$ cat src/rtl/score_bcd_combo.sv
// Piano-tiles score engine: combo/multiplier tracking, saturating BCD score and a persistent high score.
// Optional SCORE_HEX_EN macro adds registered active-low 7-segment decoders on seg.
module score_bcd_combo #(
  parameter int DIGITS     = 4,
  parameter int COMBO_STEP = 8,
  parameter int MAX_MULT   = 4,
  parameter int PEND_W     = 6
) (
  input  logic                  clk,
  input  logic                  reset,
  input  logic                  start,
  input  logic                  game_over,
  input  logic                  beat_tick,
  input  logic                  hit,
  input  logic                  miss,
  output logic [4*DIGITS-1:0]   score_bcd,
  output logic [4*DIGITS-1:0]   high_bcd,
  output logic [7:0]            combo,
  output logic [3:0]            mult,
  output logic                  running,
  output logic                  busy,
  output logic                  saturated,
  output logic                  new_high,
  output logic [7*DIGITS-1:0]   seg
);

  typedef enum logic [1:0] {IDLE, RUN, DRAIN, OVER} state_t;

  localparam int SUM_W = PEND_W + 5;
  localparam logic [SUM_W-1:0] PEND_MAX = {5'd0, {PEND_W{1'b1}}};

  state_t                state_q, state_d;
  logic [4*DIGITS-1:0]   score_q, score_d, high_q, high_d;
  logic [4*DIGITS-1:0]   score_inc, all_nines;
  logic [7:0]            combo_q, combo_d;
  logic [PEND_W-1:0]     pend_q, pend_d;
  logic                  new_high_q, new_high_d;
  logic [7:0]            level;
  logic [3:0]            mult_w;
  logic                  hit_ev, miss_ev, pend_nz, score_full, carry;
  logic [SUM_W-1:0]      pend_sum;

  always_ff @(posedge clk or posedge reset) begin
    if (reset) state_q <= IDLE;
    else       state_q <= state_d;
  end

  always_comb begin
    state_d = state_q;
    unique case (state_q)
      IDLE, OVER: if (start)     state_d = RUN;
      RUN:        if (game_over) state_d = DRAIN;
      DRAIN:      if (!pend_nz)  state_d = OVER;
      default:                   state_d = IDLE;
    endcase
  end

  always_comb begin
    running   = (state_q == RUN);
    busy      = pend_nz;
    saturated = score_full;
    new_high  = new_high_q;
    score_bcd = score_q;
    high_bcd  = high_q;
    combo     = combo_q;
    mult      = mult_w;
  end

  always_comb begin
    level = 8'(combo_q / COMBO_STEP);
    if (level >= 8'(MAX_MULT - 1)) mult_w = 4'(MAX_MULT);
    else                           mult_w = level[3:0] + 4'd1;
  end

  // A beat with neither hit nor miss counts as a miss, and miss wins over hit.
  always_comb begin
    hit_ev     = (state_q == RUN) && beat_tick && hit && !miss;
    miss_ev    = (state_q == RUN) && beat_tick && !(hit && !miss);
    pend_nz    = (pend_q != '0);
    all_nines  = '0;
    for (int unsigned i = 0; i < DIGITS; i++) all_nines[4*i +: 4] = 4'd9;
    score_full = (score_q == all_nines);
  end

  always_comb begin
    score_inc = score_q;
    carry     = 1'b1;
    for (int unsigned i = 0; i < DIGITS; i++) begin
      if (carry) begin
        if (score_q[4*i +: 4] == 4'd9) begin
          score_inc[4*i +: 4] = 4'd0;
        end else begin
          score_inc[4*i +: 4] = score_q[4*i +: 4] + 4'd1;
          carry = 1'b0;
        end
      end
    end
  end

  always_comb begin
    score_d    = score_q;
    combo_d    = combo_q;
    high_d     = high_q;
    new_high_d = 1'b0;
    pend_sum   = SUM_W'(pend_q) + (hit_ev ? SUM_W'(mult_w) : '0) - SUM_W'(pend_nz);
    pend_d     = (pend_sum > PEND_MAX) ? '1 : pend_sum[PEND_W-1:0];
    if (pend_nz && !score_full) score_d = score_inc;
    if (hit_ev && combo_q != 8'hFF) combo_d = combo_q + 8'd1;
    if (miss_ev) combo_d = '0;
    // Score is final on the DRAIN->OVER transition, so the compare happens there.
    if (state_q == DRAIN && !pend_nz && score_q > high_q) begin
      high_d     = score_q;
      new_high_d = 1'b1;
    end
    if ((state_q == IDLE || state_q == OVER) && start) begin
      score_d = '0;
      combo_d = '0;
      pend_d  = '0;
    end
  end

  always_ff @(posedge clk or posedge reset) begin
    if (reset) begin
      score_q    <= '0;
      high_q     <= '0;
      combo_q    <= '0;
      pend_q     <= '0;
      new_high_q <= 1'b0;
    end else begin
      score_q    <= score_d;
      high_q     <= high_d;
      combo_q    <= combo_d;
      pend_q     <= pend_d;
      new_high_q <= new_high_d;
    end
  end

`ifdef SCORE_HEX_EN
  logic [7*DIGITS-1:0] seg_q, seg_d;

  function automatic logic [6:0] hex7(input logic [3:0] d);
    case (d)
      4'd0:    hex7 = 7'b1000000;
      4'd1:    hex7 = 7'b1111001;
      4'd2:    hex7 = 7'b0100100;
      4'd3:    hex7 = 7'b0110000;
      4'd4:    hex7 = 7'b0011001;
      4'd5:    hex7 = 7'b0010010;
      4'd6:    hex7 = 7'b0000010;
      4'd7:    hex7 = 7'b1111000;
      4'd8:    hex7 = 7'b0000000;
      4'd9:    hex7 = 7'b0010000;
      default: hex7 = 7'b1111111;
    endcase
  endfunction

  always_comb begin
    seg_d = '1;
    for (int unsigned i = 0; i < DIGITS; i++) seg_d[7*i +: 7] = hex7(score_q[4*i +: 4]);
  end

  always_ff @(posedge clk or posedge reset) begin
    if (reset) seg_q <= '1;
    else       seg_q <= seg_d;
  end

  assign seg = seg_q;
`else
  assign seg = '1;
`endif

endmodule

$ cat config.mk
export PLATFORM = asap7
export DESIGN_NAME = score_bcd_combo
export DESIGN_NICKNAME = d
export VERILOG_FILES = /design/src/rtl/score_bcd_combo.sv
export SDC_FILE = /design/constraint.sdc
export NUM_CORES = 1
export LEC_CHECK = 0
export BUFFER_PORTS_ARGS = -buffer_cell BUFx4_ASAP7_75t_R
export CELL_PAD_IN_SITES_DETAIL_PLACEMENT = 1
export CELL_PAD_IN_SITES_GLOBAL_PLACEMENT = 1
export CORE_MARGIN = 0.5
export CORE_UTILIZATION = 35
export CORNER = BC
export CTS_BUF_LIST = BUFx4_ASAP7_75t_R
export DETAILED_ROUTE_END_ITERATION = 6
export PLACE_DENSITY = 0.66
export SYNTH_ARGS = -nofsm -noshare
export SYNTH_HDL_FRONTEND = slang
export SYNTH_SLANG_ARGS = --single-unit
$ cat constraint.sdc
# times in ps, capacitances in fF
create_clock -name clk -period 690 [get_ports clk]
set_input_delay 69 -clock clk [delete_from_list [all_inputs] [get_ports clk]]
set_output_delay 69 -clock clk [all_outputs]
set_load 5 [all_outputs]
==> results of run 1 <==
[cell usage in the layout, fill, tap and decap left out, types with 3 or more instances in the layout]
cell	count
OA211x2	11
AO21x1	11
TIEHIx1	77
NAND3x1	3
XOR2x2	3
OAI21x1	9
DFFASRHQNx1	49
OR4x1	10
OR3x1	16
NAND2x1	18
INVx2	4
AO22x1	4
MAJx2	4
AO211x2	16
NOR2x1	8
AND2x2	24
OA21x2	24
AND4x1	11
XNOR2x2	22
INVx1	51
AND3x1	11
OR2x2	4
BUFx4	58
AOI21x1	12
[layer usage]
layer	up-vias	track usage [%]	share of wire, %
M4	52	2.44	5.7
M6	0	0	0
M5	0	2.07	3.3
M2	2098	17.4	42
M7	-	0	0
M3	139	14.5	49
M1	1383	-	-
[worst min-delay path by stage]
stage                     to  slack, ps  cells after the start
floorplan           combo[7]         43                      1
global placement    combo[7]         46                      1
detailed placement  combo[7]         46                      1
CTS                 combo[7]         47                      1
global route        combo[7]         48                      1
finish              combo[7]         46                      1
[layout make-up]
type | instances | area (um2)
multi-input combinational | 236 | 27.9
tap | 90 | 2.62
clock buffer | 5 | 0.510
sequential | 49 | 18.6
fill | 955 | 87.1
timing repair buffer | 54 | 5.50
inverter | 54 | 2.41
tie | 78 | 3.41
clock inverter | 3 | 0.262
[power groups by stage]
stage          logic [uW]  registers, uW  clock network, uW
6_report              317            148               58.4
5_1_grt               331            151               63.3
4_1_cts               319            148               60.1
3_5_place_dp          319            151                  0
3_3_place_gp          316            151                  0
2_1_floorplan         300            135                  0
[metrics by stage]
stage / cells / hold slack [ps]
finish: 569 / 46.4
global route: 569 / 47.7
CTS: 569 / 46.8
detailed placement: 561 / 45.7
global placement: 561 / 45.6
floorplan: 464 / 42.9
[cell usage after synthesis, drive strengths merged, types with 2 or more instances]
cell and instances:
INV 54, DFFASRHQN 49, BUF 47, AND2 24
OA21 24, XNOR2 24, NAND2 18, AO211 16
OR3 16, AOI21 12, AND3 11, AND4 11
AO21 11, OA211 11, OR4 10, OAI21 9
NOR2 8, AO22 4, MAJ 4, OR2 4
NAND3 3, XOR2 3, AO221 2, AO32 2
AOI211 2, AOI22 2, OR5 2
[state kept, by name, indices dropped and copies added, names as in the netlist]
name	count
combo	8
state_q	2
new_high	1
score_bcd	16
pend_q	6
high_bcd	16
[cells by family after synthesis]
family / after synthesis / share of synthesized area (%)
DFF: 49 / 35.3
other: 2 / 0.166
and+or+nand+nor: 108 / 19.1
xor gates and xnor gates: 27 / 8.29
AOI/OAI and AO/OA: 96 / 24.3
adders and majority gates: 5 / 1.39
buffers and inverters: 101 / 11.4
==> out/qor.csv, run 1 <==
stage,metric,value,unit
outcome,status,completed,
hold_path,Hold WC Path Type,flip-flop to flip-flop,
timing,RSZ-0062 raised after global routing,false,
power,sequential share of power,28.3,%
setup_path,CP Capture Type,flip-flop,
detailed_routing,sum of routed wire segments on M2,431,um
setup_path,Bufs and invs on worst path,0,
clock_network,cts repair resizes,0,
timing,Setup Viol. Count Final,0,
setup_path,crit start category,flip-flop,
global_routing,Tot GR Track Use,7.45,%
detailed_routing,WL per Instance,1.80,um
logic_synthesis,top cell type's share of synthesized area,35.3,%
timing,f_max,2.93,GHz
floorplanning,core area,148,um2
cells_and_area,P&R area growth vs syn,16.4,%
setup_path,CP Data Required Time,721,ps
power,clock power share,11.1,%
setup_path,CP max-delay cell,AOI21x1,
logic_synthesis,share of flip-flops with an asynchronous set or reset,100,%
detailed_routing,post-DR vias/cell,6.45,
setup_path,critical path cell sequence,XNOR2x1 > OA211x2 > OA211x2 > AND4x1 > OR4x1 > AOI21x1 > OA21x2,
cells_and_area,ratio of cells with drive above 1 in the final layout,36.1,%
clock_network,clock latency on the worst-skew pair,46,ps
power,Total Power,524,uW
detailed_routing,via count,3672,
logic_synthesis,Post-synth top flop,DFFASRHQNx1,
timing,period utilization,49.5,%
detailed_routing,routed wl M4,58,um
detailed_routing,aggregate routed wire length,1.03,mm
job,max cap viols,0,
power,Power Density,8560,mW/mm2
place,hpwl dp,818,um
timing,setup ws final,348,ps
power,Int Pwr,285,uW
logic_synthesis,Syn Area/Cell,0.136,um2
logic_synthesis,post-synthesis sequential area ratio,35.3,%
setup_path,first element of the critical path,score_bcd[14],
power,combinational share of power,60.6,%
floorplanning,Die Area,176,um2
setup_path,worst r2r path cells,7,
floorplanning,num ports,83,
logic_synthesis,Synth area leaders,"DFFASRHQNx1 (35%), AO211x2 (7.1%), XNOR2x2 (6.7%), BUFx2 (5.8%), OA21x2 (4.7%)",
global_routing,pin count of the biggest net entering global routing,50,
floorplanning,Initial Util,35.5,%
floorplanning,Die H,13.3,um
setup_path,CP arrival,373,ps
cells_and_area,fin area,61.2,um2
clock_network,clock slew seen by the registers of the worst setup and hold paths,23,ps
place,IO Port Bufs,53,
logic_synthesis,Yosys warning count,1,
global_routing,vias in the first global route,3537,
timing,max_slew headroom,45.5,%
clock_network,count of hold-fix buffers inserted at cts,0,
setup_path,RR Startpoint,score_bcd[14],
clock_network,postcts setup bufs,0,
setup_path,R2R Path End,high_bcd[14],
timing,Fin. Hold Viols,0,
timing,max-slew violation count,0,
place,gpl congestion,0.539,
timing,total negative slack,0,ps
setup_path,"Top cell by count, worst path",OA211x2,
floorplanning,# rows,45,
cells_and_area,post-layout util,41.3,%
hold_path,worst min-delay path startpoint,combo[7],
place,placed inst area,60.4,um2
setup_path,crit-path max FO,17,
setup_path,worst setup path category,flip-flop to flip-flop,
detailed_routing,Starting DRT DRC Count,102,
global_routing,GRT overflow,0,
detailed_routing,post-route ant nets,0,
setup_path,Crit path max-delay family,compound AO/OA/AOI/OAI gates,
logic_synthesis,synthesized instance count,388,
logic_synthesis,Post-Syn Area,52.6,um2
logic_synthesis,post-synth cell types,36,
logic_synthesis,"area leader, netlist",DFFASRHQNx1,
clock_network,Root Driver,BUFx4,
timing,Fin Clk Skew,4.52,ps
detailed_routing,1st-pass router iterations,3,
setup_path,Critical Path Stages,7,
place,Place WS,353,ps
clock_network,H-tree depth,2,
clock_network,clock sinks,49,
logic_synthesis,register bit total from synthesis,49,
detailed_routing,Routed M3 length,500,um
clock_network,cts bufs inserted,5,
setup_path,reg2reg setup slack,348,ps
setup_path,Critical Path End,high_bcd[14],
power,peak supply drop,1550,uV
detailed_routing,DR DRC count,0,
clock_network,TritonCTS clock tree,built,
setup_path,max incr delay on CP,67,ps
clock_network,Bufs on Longest Clock Path,2,
timing,Slew @ Worst Pin,174,ps
power,Leakage,0.0323,uW
floorplanning,Die X,13.3,um
power,Switch Pwr,238,uW
global_routing,first-pass GRT wire length,1.71,mm
cells_and_area,Layout Nets,486,
timing,Final min period,342,ps
power,Net Sw Frac,45.5,%
cells_and_area,Ant. Diodes,0,
No activity file was read; power rests on OpenSTA's default activity.
==> run 2, diff against run 1 <==
- clock period: 690 -> 330 ps (I/O delays scaled with it)
==> out/qor.csv, run 2 (synthesis results as in run 1) <==
stage,metric,value,unit
outcome,status,completed,
place,placed insts,574,
timing,Final min period,313,ps
cells_and_area,non-filler cells in the finished layout,582,
setup_path,crit start category,flip-flop,
place,hpwl dp,840,um
place,IO Port Bufs,53,
clock_network,clock latency on the worst-skew pair,46,ps
place,gpl congestion,0.530,
cells_and_area,fill cell count,959,
clock_network,TritonCTS clock tree,built,
setup_path,CP Data Required Time,362,ps
detailed_routing,sum of routed wire segments on M2,440,um
setup_path,worst setup path category,flip-flop to flip-flop,
detailed_routing,aggregate routed wire length,1.12,mm
global_routing,vias in the first global route,3719,
floorplanning,Die X,13.3,um
timing,f_max,3.19,GHz
place,Place WS,22.2,ps
setup_path,crit-path max FO,6,
timing,Slew @ Worst Pin,144,ps
power,Leakage,0.0339,uW
cells_and_area,P&R area growth vs syn,18.5,%
detailed_routing,Starting DRT DRC Count,62,
clock_network,cts repair resizes,0,
clock_network,H-tree depth,2,
cells_and_area,"commonest non-fill, non-tap cell in the layout",TIEHIx1,
cells_and_area,"commonest non-fill, non-tap cells in the layout","TIEHIx1 (77), BUFx4 (58), INVx1 (51)",
cells_and_area,Layout Nets,499,
detailed_routing,WL per Instance,1.93,um
global_routing,Tot GR Track Use,8.09,%
detailed_routing,DR DRC count,0,
place,placed inst area,61.6,um2
hold_path,Hold WC Path Type,primary input to flip-flop,
floorplanning,Die Area,176,um2
detailed_routing,via count,3775,
job,max cap viols,0,
clock_network,postcts setup bufs,0,
power,Power Density,18000,mW/mm2
cells_and_area,ratio of cells with drive above 1 in the final layout,37.8,%
cells_and_area,Ant. Diodes,0,
timing,Fin. Hold Viols,0,
setup_path,CP arrival,346,ps
global_routing,first-pass GRT wire length,1.82,mm
timing,total negative slack,0,ps
global_routing,pin count of the biggest net entering global routing,50,
power,peak supply drop,4020,uV
detailed_routing,routed wl M4,74,um
clock_network,Bufs on Longest Clock Path,2,
floorplanning,# rows,45,
detailed_routing,1st-pass router iterations,3,
clock_network,Root Driver,BUFx4,
cells_and_area,post-layout util,42.0,%
clock_network,clock sinks,49,
timing,RSZ-0062 raised after global routing,false,
detailed_routing,post-DR vias/cell,6.49,
detailed_routing,Routed M3 length,572,um
timing,setup ws final,16.8,ps
floorplanning,Initial Util,35.5,%
clock_network,count of hold-fix buffers inserted at cts,0,
timing,max_slew headroom,55.0,%
floorplanning,num ports,83,
floorplanning,Die H,13.3,um
floorplanning,core area,148,um2
cells_and_area,fin area,62.3,um2
timing,max-slew violation count,0,
clock_network,cts bufs inserted,5,
clock_network,clock slew seen by the registers of the worst setup and hold paths,23,ps
timing,Setup Viol. Count Final,0,
timing,period utilization,94.9,%
timing,Fin Clk Skew,3.46,ps
setup_path,CP Capture Type,flip-flop,
global_routing,GRT overflow,0,
detailed_routing,post-route ant nets,0,
[run 2: cell count changes in the layout (fill, tap and decap cells not counted)]
cell | previous run | this run
BUFx6f | 0 | 1
INVx3 | 0 | 2
BUFx3 | 1 | 13
INVx5 | 2 | 0
[run 2: cell type report]
class                           instances  area (um2)  area share [%]
Tie cell                               78        3.41            5.47
Clock inverter                          3       0.204           0.327
Timing Repair Buffer                   67        6.69            10.7
Sequential cell                        49        18.6            29.8
Tap cell                               90        2.62            4.21
Clock buffer                            5       0.510           0.819
Inverter                               54        2.41            3.86
Multi-Input combinational cell        236        27.9            44.8
[run 2: path summary, 6_finish.rpt]
kind	start	end	slack (ps)	cells past startpoint
min in group asynchronous	reset	pend_q[4]	21	3
worst max register to register	state_q[0]	pend_q[4]	17	11
max in group asynchronous	reset	state_q[1]	273	3
worst max-delay path	state_q[0]	pend_q[4]	17	11
worst min-delay path	start	state_q[0]	18	4
worst min register to register	combo[7]	combo[7]	45	1
[run 2: critical path: stages (launching register included)]
cell and delay (ps):
DFFASRHQNx1 58, INVx1 20, AND5x1 42, NAND2x1 14, AND2x2 19, FAx1 23, INVx1 18, AND2x2 18
AO32x1 26, AOI211x1 22, OR3x1 17, AND4x1 22
[run 2: power breakdown]
part	total (uW)	switching [uW]	internal, uW
Sequential	296	61.9	234
Clock	121	80.0	41.0
Combinational	705	368	337
Total	1120	510	613
[run 2: layer usage]
metal  vias up  GRT usage, %  share of wire, %
M7           -             0                 0
M6           0             0                 0
M5           0          2.33               3.2
M4          55          2.62               6.6
M3         179          16.9                51
M2        2132          17.4                39
M1        1409             -                 -
[run 2: metrics by stage]
step,hold WS (ps),power [uW]
floorplan,42.9,909
global placement,44.3,1000
detailed placement,45.1,1010
CTS,17.7,1130
global route,16.9,1170
finish,17.8,1120
